### src/rtl/early_debounce_multi.sv
`default_nettype none
// +--------------------------------------------------------------------------+
// | Module   : early_debounce_multi                                          |
// | Brief    : N-channel switch debouncer, early or delayed commit, 1-cycle  |
// |            rise/fall ticks and a per-channel lockout busy flag.          |
// | Revision : 1.0 - initial release                                         |
// +--------------------------------------------------------------------------+
module early_debounce_multi #(
    parameter int N_CH        = 4,
    parameter int LOCK_CYCLES = 2000000,
    parameter int EARLY       = 1,
    parameter int CNT_W       = $clog2(LOCK_CYCLES)
) (
    input  logic            clk,
    input  logic            reset,
    input  logic [N_CH-1:0] in,
    output logic [N_CH-1:0] db_out,
    output logic [N_CH-1:0] rise_tick,
    output logic [N_CH-1:0] fall_tick,
    output logic [N_CH-1:0] busy
);

    localparam logic [1:0]       c_ZERO   = 2'd0;
    localparam logic [1:0]       c_ONE    = 2'd1;
    localparam logic [1:0]       c_WAIT01 = 2'd2;
    localparam logic [1:0]       c_WAIT10 = 2'd3;
    localparam logic [CNT_W-1:0] c_LOAD   = CNT_W'(LOCK_CYCLES - 1);
    localparam logic             c_EARLY  = (EARLY != 0);

    logic [N_CH-1:0] r_sync1;
    logic [N_CH-1:0] r_sync2;

    always_ff @(posedge clk) begin
        if (reset) begin
            r_sync1 <= '0;
            r_sync2 <= '0;
        end else begin
            r_sync1 <= in;
            r_sync2 <= r_sync1;
        end
    end

    for (genvar g = 0; g < N_CH; g++) begin : g_ch
        logic [1:0]       r_state;
        logic [1:0]       w_state_nxt;
        logic [CNT_W-1:0] r_cnt;
        logic [CNT_W-1:0] w_cnt_nxt;
        logic             r_rise;
        logic             r_fall;
        logic             w_rise_nxt;
        logic             w_fall_nxt;
        logic             w_s;

        assign w_s = r_sync2[g];

        always_ff @(posedge clk) begin
            if (reset) begin
                r_state <= c_ZERO;
                r_cnt   <= '0;
                r_rise  <= 1'b0;
                r_fall  <= 1'b0;
            end else begin
                r_state <= w_state_nxt;
                r_cnt   <= w_cnt_nxt;
                r_rise  <= w_rise_nxt;
                r_fall  <= w_fall_nxt;
            end
        end

        // Early mode commits on entry to a WAIT state; delayed mode commits on its exit.
        always_comb begin
            w_state_nxt = r_state;
            w_cnt_nxt   = r_cnt;
            w_rise_nxt  = 1'b0;
            w_fall_nxt  = 1'b0;
            case (r_state)
                c_ZERO: begin
                    if (w_s) begin
                        w_state_nxt = c_WAIT01;
                        w_cnt_nxt   = c_LOAD;
                        w_rise_nxt  = c_EARLY;
                    end
                end
                c_WAIT01: begin
                    if (!c_EARLY && !w_s) begin
                        w_state_nxt = c_ZERO;
                        w_cnt_nxt   = '0;
                    end else if (r_cnt == '0) begin
                        w_state_nxt = c_ONE;
                        w_rise_nxt  = !c_EARLY;
                    end else begin
                        w_cnt_nxt   = r_cnt - 1'b1;
                    end
                end
                c_ONE: begin
                    if (!w_s) begin
                        w_state_nxt = c_WAIT10;
                        w_cnt_nxt   = c_LOAD;
                        w_fall_nxt  = c_EARLY;
                    end
                end
                c_WAIT10: begin
                    if (!c_EARLY && w_s) begin
                        w_state_nxt = c_ONE;
                        w_cnt_nxt   = '0;
                    end else if (r_cnt == '0) begin
                        w_state_nxt = c_ZERO;
                        w_fall_nxt  = !c_EARLY;
                    end else begin
                        w_cnt_nxt   = r_cnt - 1'b1;
                    end
                end
                default: begin
                    w_state_nxt = c_ZERO;
                    w_cnt_nxt   = '0;
                end
            endcase
        end

        assign db_out[g]    = c_EARLY ? (r_state == c_ONE || r_state == c_WAIT01)
                                      : (r_state == c_ONE || r_state == c_WAIT10);
        assign busy[g]      = (r_state == c_WAIT01) || (r_state == c_WAIT10);
        assign rise_tick[g] = r_rise;
        assign fall_tick[g] = r_fall;
    end

endmodule
`default_nettype wire

### config.mk
export PLATFORM = asap7
export DESIGN_NAME = early_debounce_multi
export DESIGN_NICKNAME = d
export VERILOG_FILES = /design/src/rtl/early_debounce_multi.sv
export SDC_FILE = /design/constraint.sdc
export NUM_CORES = 1
export LEC_CHECK = 0
export BUFFER_PORTS_ARGS = -buffer_cell BUFx2_ASAP7_75t_R
export CORE_AREA = 1.5 1.5 17 17.2
export CORNER = BC
export CTS_BUF_LIST = BUFx4_ASAP7_75t_R BUFx8_ASAP7_75t_R
export CTS_CLUSTER_DIAMETER = 40
export DETAILED_ROUTE_END_ITERATION = 7
export DIE_AREA = 0 0 18.5 18.7
export GPL_TIMING_DRIVEN = 0
export MAX_ROUTING_LAYER = M5
export PLACE_DENSITY = 0.59
export REMOVE_ABC_BUFFERS = 1
export SYNTH_ARGS = -nofsm -noshare
export SYNTH_HDL_FRONTEND = slang
export SYNTH_SLANG_ARGS = --single-unit
export TNS_END_PERCENT = 50
### constraint.sdc
# times in ps, capacitances in fF
create_clock -name clk -period 240 [get_ports clk]
set_input_delay 48 -clock clk [delete_from_list [all_inputs] [get_ports clk]]
set_output_delay 48 -clock clk [all_outputs]
set_load 1 [all_outputs]
==> Yosys cells after proc, flatten, opt, wreduce, memory -nomap -nowiden <==
Cells that the tools add are included.
{ "word_totals": {"ff_bits": 108, "wordCells": 142} }
{ "op_classes": {"mux": 44, "n_bitwise": 8, "n_eq_ne": 32, "reduce_logical": 36, "n_addsub": 4} }
{ "op_table": {"columns": ["op", "n"], "rows": [
  ["$mux W21", 12],
  ["$pmux W21 S3", 4],
  ["$logic_not A21 Y1", 4],
  ["$sub A21 B1 Y21 const B", 4],
  ["$ne A2 B2 Y1 const B", 20],
  ["$mux W2", 16],
  ["$pmux W2 S4", 4],
  ["$reduce_or A2 Y1", 12],
  ["$eq A2 B2 Y1 const B", 8],
  ["$reduce_and A4 Y1", 4],
  ["$reduce_and A3 Y1", 4],
  ["$eq A2 B1 Y1 const B", 4],
  ["$logic_not A2 Y1", 4],
  ["$logic_or A1 B1 Y1", 8],
  ["$mux W1", 8],
  ["$not A1 Y1", 8]
]} }

==> Depth between registers and ports, before layout <==
Gate-level depths: netlist of the first run.
{ "depth": {"ltp_word": 4, "ltp_mapped": 8, "ltp_nobuf": 5} }

==> Least setup slack after synthesis of the first run <==
No wires, ideal clock.
{ "synth_path": {"path_kind": "flip-flop to flip-flop", "from": "reg g_ch[2].r_cnt[1]", "to": "reg g_ch[2].r_cnt[16]", "path_stages_with_launch": 7, "t_required_ps": 231.2, "arrival_ps": 202.1, "path_slack_ps": 29.1, "setup_ps": 8.8, "path_cell_list": "DFFHQNx1 > AND5x2 > AND4x2 > BUFx6f > AOI21x1 > AND5x1 > OR3x2"} }
{ "synth_via": {"elab_chain_len": 3, "elab_cells_between_ends": 6, "cone_classes": "1 x add/sub; 1 x eq/ne; 2 x mux; 2 x reduce/logical"} }
{ "synth_rtl": {"columns": ["element", "line_no", "rtl"], "rows": [
  ["start, declared", "46", "logic [CNT_W-1:0] r_cnt;"],
  ["start signal, assigned", "64", "r_cnt <= w_cnt_nxt;"],
  ["$sub A21 B1 Y21 or $logic_not A21 Y1 (tied branches)", null, null],
  ["$mux W21 or $ne A2 B2 Y1 (tied branches)", null, null],
  ["$pmux W21 S3 or $reduce_and A3 Y1 (tied branches)", null, null]
]} }
Several ways; a longest one is shown, not always the timed one. The select of a mux whose other input is x is not followed.
A chain may end at the register's enable or synchronous reset.

==> Worst setup path in the final report of the first run <==
{ "layout_path": {"from": "reg g_ch[1].r_state[1]", "to": "reg g_ch[1].r_cnt[5]"} }
{ "layout_via": {"elab_chain_len": 4, "elab_cells_between_ends": 10, "cone_classes": "6 x eq/ne; 1 x mux; 3 x reduce/logical"} }
{ "layout_rtl": {"columns": ["element", "line_no", "rtl"], "rows": [
  ["start, declared", "44", "logic [1:0] r_state;"],
  ["start signal, assigned", "58", "r_state <= c_ZERO;"],
  ["start signal, assigned", "63", "r_state <= w_state_nxt;"],
  ["$eq A2 B2 Y1", "76", "case (r_state)"],
  ["$reduce_or A2 Y1 (no line)", null, null],
  ["$ne A2 B2 Y1 (no line)", null, null],
  ["$reduce_and A3 Y1 (no line)", null, null],
  ["end signal, assigned", "64", null],
  ["end, declared", "46", null]
]} }
Several ways; a longest one is shown, not always the timed one.

==> results of run 1 <==
## routing by layer
layer  part of all wire (%)  track usage [%]  up-vias
M2                       42            12.85     3296
M3                       51            11.66      174
M6                        0                -        0
M5                      2.0            1.593        0
M1                        -                -     2361
M7                        0                -        -
M4                      4.3           0.8297       27
## power by group
group	internal, uW	total, uW	switching [uW]	leakage, uW
sequential	772	868	96.4	0.0180
combinational	308	641	333	0.0359
clock	125	367	242	0.00118
## worst max-delay path, cell delays in order (launching register included)
cell	delay, ps
DFFHQNx3	69
INVx2	26
AND5x1	36
AOI21x1	26
BUFx12f	24
OA211x2	29
OA21x2	17
## flip-flops by register name, indices dropped and copies added (netlist names)
signal / flops
r_sync2: 4
g_ch.r_cnt: 84
g_ch.r_state: 8
g_ch.r_rise: 4
g_ch.r_fall: 4
r_sync1: 4
## worst max path at each step
stage,end,start,slack [ps]
after global placement,g_ch[3].r_cnt[9],reset,-180
after detailed placement,g_ch[3].r_cnt[9],reset,-99
after CTS,g_ch[1].r_cnt[5],g_ch[1].r_cnt[1],2
final,g_ch[1].r_cnt[5],g_ch[1].r_state[1],5
after floorplan,g_ch[1].r_cnt[5],g_ch[1].r_state[1],-55
after global routing,g_ch[1].r_cnt[5],g_ch[1].r_state[1],0.8
## synth_stat cells (7+ instances only)
cell type  number  area [um^2]
AND2x2         35        3.062
AND3x1         48        4.199
AND4x1         48        4.899
AND5x1         24        2.799
AO21x1         28        2.449
AO221x1        11        1.604
AOI211x1       25        4.374
AOI21x1        17        1.983
BUFx2          44        3.208
BUFx3           7       0.6124
DFFHQNx1      108        31.49
INVx1          73        3.193
NAND2x1        31        2.712
NAND3x1         8        1.283
NOR2x1         22        1.925
OA211x2        15        1.750
OA21x2         15        1.531
OA31x2          9        1.968
OAI21x1        17        1.983
OR3x1           9       0.7873
XNOR2x2        13        2.085
XOR2x2         16        2.566
## stage by stage
| stage | cell area, um^2 | worst slack, ps | hold slack, ps |
|---|---|---|---|
| final | 92.34 | 5.204 | 4.761 |
| after global routing | 92.34 | 0.7530 | 2.743 |
| after CTS | 92.25 | 1.731 | 4.144 |
| after detailed placement | 90.21 | -99.15 | 33.57 |
| after global placement | 89.48 | -180.0 | 33.91 |
| after floorplan | 84.62 | -55.03 | 32.41 |
## logic make-up (layout without fill, tap and decap cells)
logic type / Yosys count / count (layout) / synth area share [%]
xor+xnor: 29 / 29 / 5.209
compound gates: 151 / 152 / 22.49
flops: 108 / 108 / 35.27
simple gates: 249 / 249 / 28.17
buf+inv: 131 / 115 / 8.867
## repair_timing
item / in CTS / in global routing
setup buffers: 1 / 0
gates resized for setup: 12 / 6
endpoints found under the setup margin: 92 / 11
gates cloned: 1 / 0
pin swaps: 1 / 1
## cell type report
type	instances	area [um^2]	share of cell area (%)
flip-flops and latches	108	31.62	34.25
multi-input cells	430	50.07	54.22
well taps	114	3.324	3.600
inverters	74	3.324	3.600
clock inverters	5	0.4520	0.4895
repair buffers	25	2.420	2.621
clock buffers	11	1.123	1.216
==> metrics.md, run 1 <==
| Metric | Value |
|---|---|
| Status | finished clean |
| Seq/Total Area, Yosys | a little over a third |
| DRT Pass-1 Iters | 4 |
| Post-layout min period | 234.8 ps |
| DRC viols | 0 |
| Setup crit start kind | flop |
| Synth Register Bits | about 110 |
| Final nets | about 650 |
| Die H | 18.70 um |
| Core Rows | 57 |
| Most frequent cells in the layout | DFFHQNx1 (100), INVx1 (70), AND3x1 (47), AND4x1 (47), AND2x2 (35) |
| Synthesis-to-layout area growth | 3.413% |
| Global-route wire length before repair | 2.629 mm |
| Clock Path Buffers | 2 |
| Hpwl dp | ~1.1 mm |
| Hold_buf cts | 0 |
| Util after Layout | 38.85% |
| Mapped Cells | roughly 670 |
| Mean Syn Cell Area | 0.1337 um^2 |
| Synth cell types | 41 |
| Final GP Congestion | ~0.6 |
| Sum Neg Setup Slack | 0 ps |
| Cts bufs inserted | 9 |
| CP Capture Type | flop |
| Req. time, crit path | 291 ps |
| Max FO, Critical Path | 19 |
| CTS Root Cell | BUFx4 |
| Hold Path Origin | in[0] |
| Max Cap Violations | 0 |
| Total grt overflow | 0 |
| Max Clock Freq | between 4000 and 5000 MHz |
| DR iter-0 viols | between 200 and 250 |
| I/O Buffers | 21 |
| VDD IR-drop max | 5.171 mV |
| Worst-path clk slew | roughly 24 ps |
| R2R setup slack | ~5.2 ps |
| Arrival time worst endpoint | between 200 and 300 ps |
| Power density over cell area | 20,320 nW/um^2 |
| Die ar. | 346.0 um^2 |
| Synth Warn # | 1 |
| Detailed Route WL | 1.588 mm |
| IO Pins | 22 |
| WL M2 | 674 um |
| Final Hold Vio Count | 0 |
| Slew at the pin with the worst max-slew slack | 162.9 ps |
| Synth Flop Type | DFFHQNx1 |
| GRT Total Usage | 7.256% |
| Layout cell share with drive strength beyond 1 | 27.57% |
| Leakage Power | between 0.05 and 0.06 uW |
| Largest net degree at the start of global routing | 48 |
| Worst hold path stage count | 2 |
| Worst min path class | in2reg |
| Worst Hold Path EP | r_sync1[0] |
| # diodes | 0 |
| Routed Antenna Nets | 0 |
| Reg2Reg Capture Point | g_ch[1].r_cnt[5] |
| Mapped Area | 89.29 um^2 |
| Vias in the first global route | 5,543 |
| Reg2reg start | g_ch[1].r_state[1] |
| Vias per cell | ~7.6 |
| R2r worst-path depth | 6 |
| Fin crit share | 97.83% |
| H-tree depth | 3 |
| Slew Viols, Final | 0 |
| M3 routed WL | 812 um |
| Core Region | 237.7 um^2 |
| Tot Pwr | 1876 uW |
| Routed length per instance | 2.070 um |
| Final setup fails | 0 |
| Placed cell count | 749 |
| Initial Utilization | 37.57% |
| CTS tree | built |
| Most common cell after layout, fill and taps aside | DFFHQNx1 |
| Clk sinks | 108 |
| Worst slew margin | between 40% and 50% |
| Finished Layout Cells | 767 |
| Vias | between 5,000 and 6,000 |
| Critical path class | reg2reg |
| Async SR Flop Fraction | 0% |
| Unrepaired setup endpoints after global routing | false |
| Routed wl M4 | 69 um |
| Number of fill cells | 1,108 |
| Setup skew after layout | about 4.6 ps |
| Die Wd | 18.50 um |
| Clock Latency Late Sink | 52 ps |
No activity file was read; power rests on OpenSTA's default activity.
==> run 2, diff against run 1 <==
--- a/config.mk
+++ b/config.mk
@@ -14,7 +14,6 @@
 export DIE_AREA = 0 0 18.5 18.7
 export GPL_TIMING_DRIVEN = 0
 export MAX_ROUTING_LAYER = M5
-export PLACE_DENSITY = 0.59
 export REMOVE_ABC_BUFFERS = 1
 export SYNTH_ARGS = -nofsm -noshare
 export SYNTH_HDL_FRONTEND = slang
==> run 2 against run 1 <==
Cell area about the same. First-iteration DRC count decreased by 28%. Combinational power about the same. Die area unchanged. Critical path depth decreased by 1. Utilization about the same. Via count increased by 2.0%. Sequential share of layout area about the same. Sequential power about the same. Worst setup slack got worse by 0.95 ps. Final cell count increased by 0.13%.
==> metrics.md, run 2 (synthesized netlist as in run 1, its figures left out) <==
| Metric | Value |
|---|---|
| Status | finished clean |
| Detailed Route WL | 1.581 mm (-0.44%) |
| Reg2reg start | g_ch[0].r_cnt[1] |
| Final setup fails | 0 (unchanged) |
| M3 Resource Use GR | 11.62% (-0.043 points) |
| Routed wl M4 | 79 um (+14%) |
| Hold Path Origin | in[3] |
| Largest register by flop count | g_ch.r_cnt |
| GRT Total Usage | 7.183% (-0.073 points) |
| WL M2 | 667 um (-1.0%) |
| Most used cell, CP | OA21x2 |
| Worst Hold Path EP | r_sync1[3] |
| Slew Viols, Final | 0 (unchanged) |
| CTS tree | built |
| Final GP Congestion | 0.5681 (-4.3%) |
| VDD IR-drop max | 5.209 mV (+0.74%) |
| Req. time, crit path | 283 ps (-9 ps) |
| Setup WS post-layout | 4.256 ps (-0.9472 ps) |
| Largest net degree at the start of global routing | 48 (unchanged) |
| Max Clock Freq | 4242 MHz (-0.40%) |
| Largest registers | g_ch.r_cnt x84, g_ch.r_state x8 |
| Setup crit start kind | flop |
| Vias in the first global route | 5,453 (-1.6%) |
| Hpwl dp | 1.034 mm (-1.7%) |
| Cts bufs inserted | 9 (unchanged) |
| CTS Root Cell | BUFx4 |
| CP Capture Type | flop |
| Vias | 5,976 (+2.0%) |
| M4 Resource Use GR | 0.9530% (+0.12 points) |
| Unrepaired setup endpoints after global routing | false |
| Die H | 18.70 um (unchanged) |
| DRT Pass-1 Iters | 4 (unchanged) |
| Grt peak-use layer | M2 |
| Leakage Power | 0.05485 uW (-0.34%) |
| Layout cell share with drive strength beyond 1 | 27.06% (-0.50 points) |
| Most common cell after layout, fill and taps aside | DFFHQNx1 |
| Max Cap Violations | 0 (unchanged) |
| Die ar. | 346.0 um^2 (unchanged) |
| Fin crit share | 98.23% (+0.39 points) |
| M3 routed WL | 807 um (-0.62%) |
| Core Rows | 57 (unchanged) |
| Die Wd | 18.50 um (unchanged) |
| Peak per-stage delay on the critical path | 59 ps (-11 ps) |
| Core Region | 237.7 um^2 (unchanged) |
| IO Pins | 22 (unchanged) |
| Power density over cell area | 20,210 nW/um^2 (-0.54%) |
| R2r worst-path depth | 5 (-1) |
| # diodes | 0 (unchanged) |
| Clk sinks | 108 (unchanged) |
| Global-route wire length before repair | 2.594 mm (-1.3%) |
| Hold_buf cts | 0 (unchanged) |
| Number of flip-flops under the largest register name | 84 (unchanged) |
| Final Hold Vio Count | 0 (unchanged) |
| Critical path class | reg2reg |
| R2R setup slack | 4 ps (about the same) |
| DRC viols | 0 (unchanged) |
| Synthesis-to-layout area growth | 3.364% (about the same) |
| I/O Buffers | 21 (unchanged) |
| Initial Utilization | 37.57% (unchanged) |
| M2 Track Usage GR | 12.57% (-0.28 points) |
| Clock Latency Late Sink | 51 ps (about the same) |
| Setup slack at placement | -97.37 ps (+1.782 ps) |
| Sum Neg Setup Slack | 0 ps (unchanged) |
| Slowest-stage cell, CP | DFFHQNx1 |
| Reg2Reg Capture Point | g_ch[0].r_cnt[12] |
| Total grt overflow | 0 (unchanged) |
| DR iter-0 viols | 147 (-28%) |
| Arrival time worst endpoint | 279 ps (-8 ps) |
| Worst min path class | in2reg |
| Worst-path clk slew | 23 ps (about the same) |
| Worst hold path stage count | 2 (unchanged) |
| Vias per cell | 7.781 (+1.9%) |
| Setup skew after layout | 3.781 ps (-0.8019 ps) |
| H-tree depth | 3 (unchanged) |
| Max FO, Critical Path | 11 (-8) |
| Final nets | 655 (+0.15%) |
| Routed length per instance | 2.059 um (-0.57%) |
| Slew at the pin with the worst max-slew slack | 146.9 ps (-16.00 ps) |
| Routed Antenna Nets | 0 (unchanged) |
| Tot Pwr | 1865 uW (-0.59%) |
| CP Cell Sequence | AND5x2 -> AND4x2 -> AO21x1 -> OA21x2 -> OA21x2 |
| Most frequent cells in the layout | DFFHQNx1 (103), INVx1 (70), AND3x1 (48) |
| Post-layout min period | 235.7 ps (+0.9472 ps) |
| Clock Path Buffers | 2 (unchanged) |
| Worst slew margin | 54.08% (+5.0 points) |
## run 2: cell count changes in the layout (fill, tap and decap cells not counted), sizes merged
cell	delta
BUF	+2
INV	-1
## run 2: power breakdown
part           switching [uW]  total [uW]  leakage, uW  internal, uW
Combinational             332         640       0.0359           308
Sequential               96.2         867       0.0178           771
Clock                     230         358      0.00113           129
## run 2: per-stage QoR
| step | hold slack, ps | util [%] | area, um^2 | std cells |
|---|---|---|---|---|
| 3_5_place_dp | 33.19 | 37.94 | 90.18 | 749 |
| 4_1_cts | 4.991 | 38.81 | 92.25 | 768 |
| 2_1_floorplan | 32.41 | - | 84.62 | 611 |
| 5_1_grt | 3.237 | 38.83 | 92.29 | 768 |
| 3_3_place_gp | 33.91 | 37.65 | 89.48 | 746 |
| 6_report | 6.649 | 38.83 | 92.29 | 768 |
## run 2: repair_timing
item	CTS	global route
cloned	1	0
endpoints found under the setup margin	91	5
setup buffers	2	0
pin swaps	2	1
resized for setup	11	3
## run 2: worst max path at each step
stage	to	startpoint	depth (start not counted)	slack (ps)
6_report	g_ch[0].r_cnt[12]	g_ch[0].r_cnt[1]	5	4
3_5_place_dp	g_ch[3].r_cnt[9]	reset	6	-97
5_1_grt	g_ch[0].r_cnt[12]	g_ch[0].r_cnt[1]	5	0.9
2_1_floorplan	g_ch[1].r_cnt[5]	g_ch[1].r_state[1]	5	-55
3_3_place_gp	g_ch[3].r_cnt[9]	reset	5	-180
4_1_cts	g_ch[0].r_cnt[5]	g_ch[0].r_cnt[0]	5	5
## run 2: per-layer routing
| metal | vias up | share of wire (%) |
|---|---|---|
| M2 | 3375 | 42 |
| M4 | 22 | 5.0 |
| M1 | 2363 | - |
| M7 | - | 0 |
| M6 | 0 | 0 |
| M3 | 216 | 51 |
| M5 | 0 | 1.8 |
## run 2: critical path: cells and delay by family, from the launching register on
family,cells,cell delay (ps)
AND/OR/NAND/NOR,2,93
AO/OA/AOI/OAI,3,72
flip-flops,1,59
## run 2: cell type report
class	instances	area [um^2]
tap	114	3.324
clock inverter	4	0.3062
multi-input combinational	430	50.05
timing repair buffer	26	2.479
clock buffer	12	1.225
inverter	74	3.324
sequential	108	31.58
fill	1111	145.4
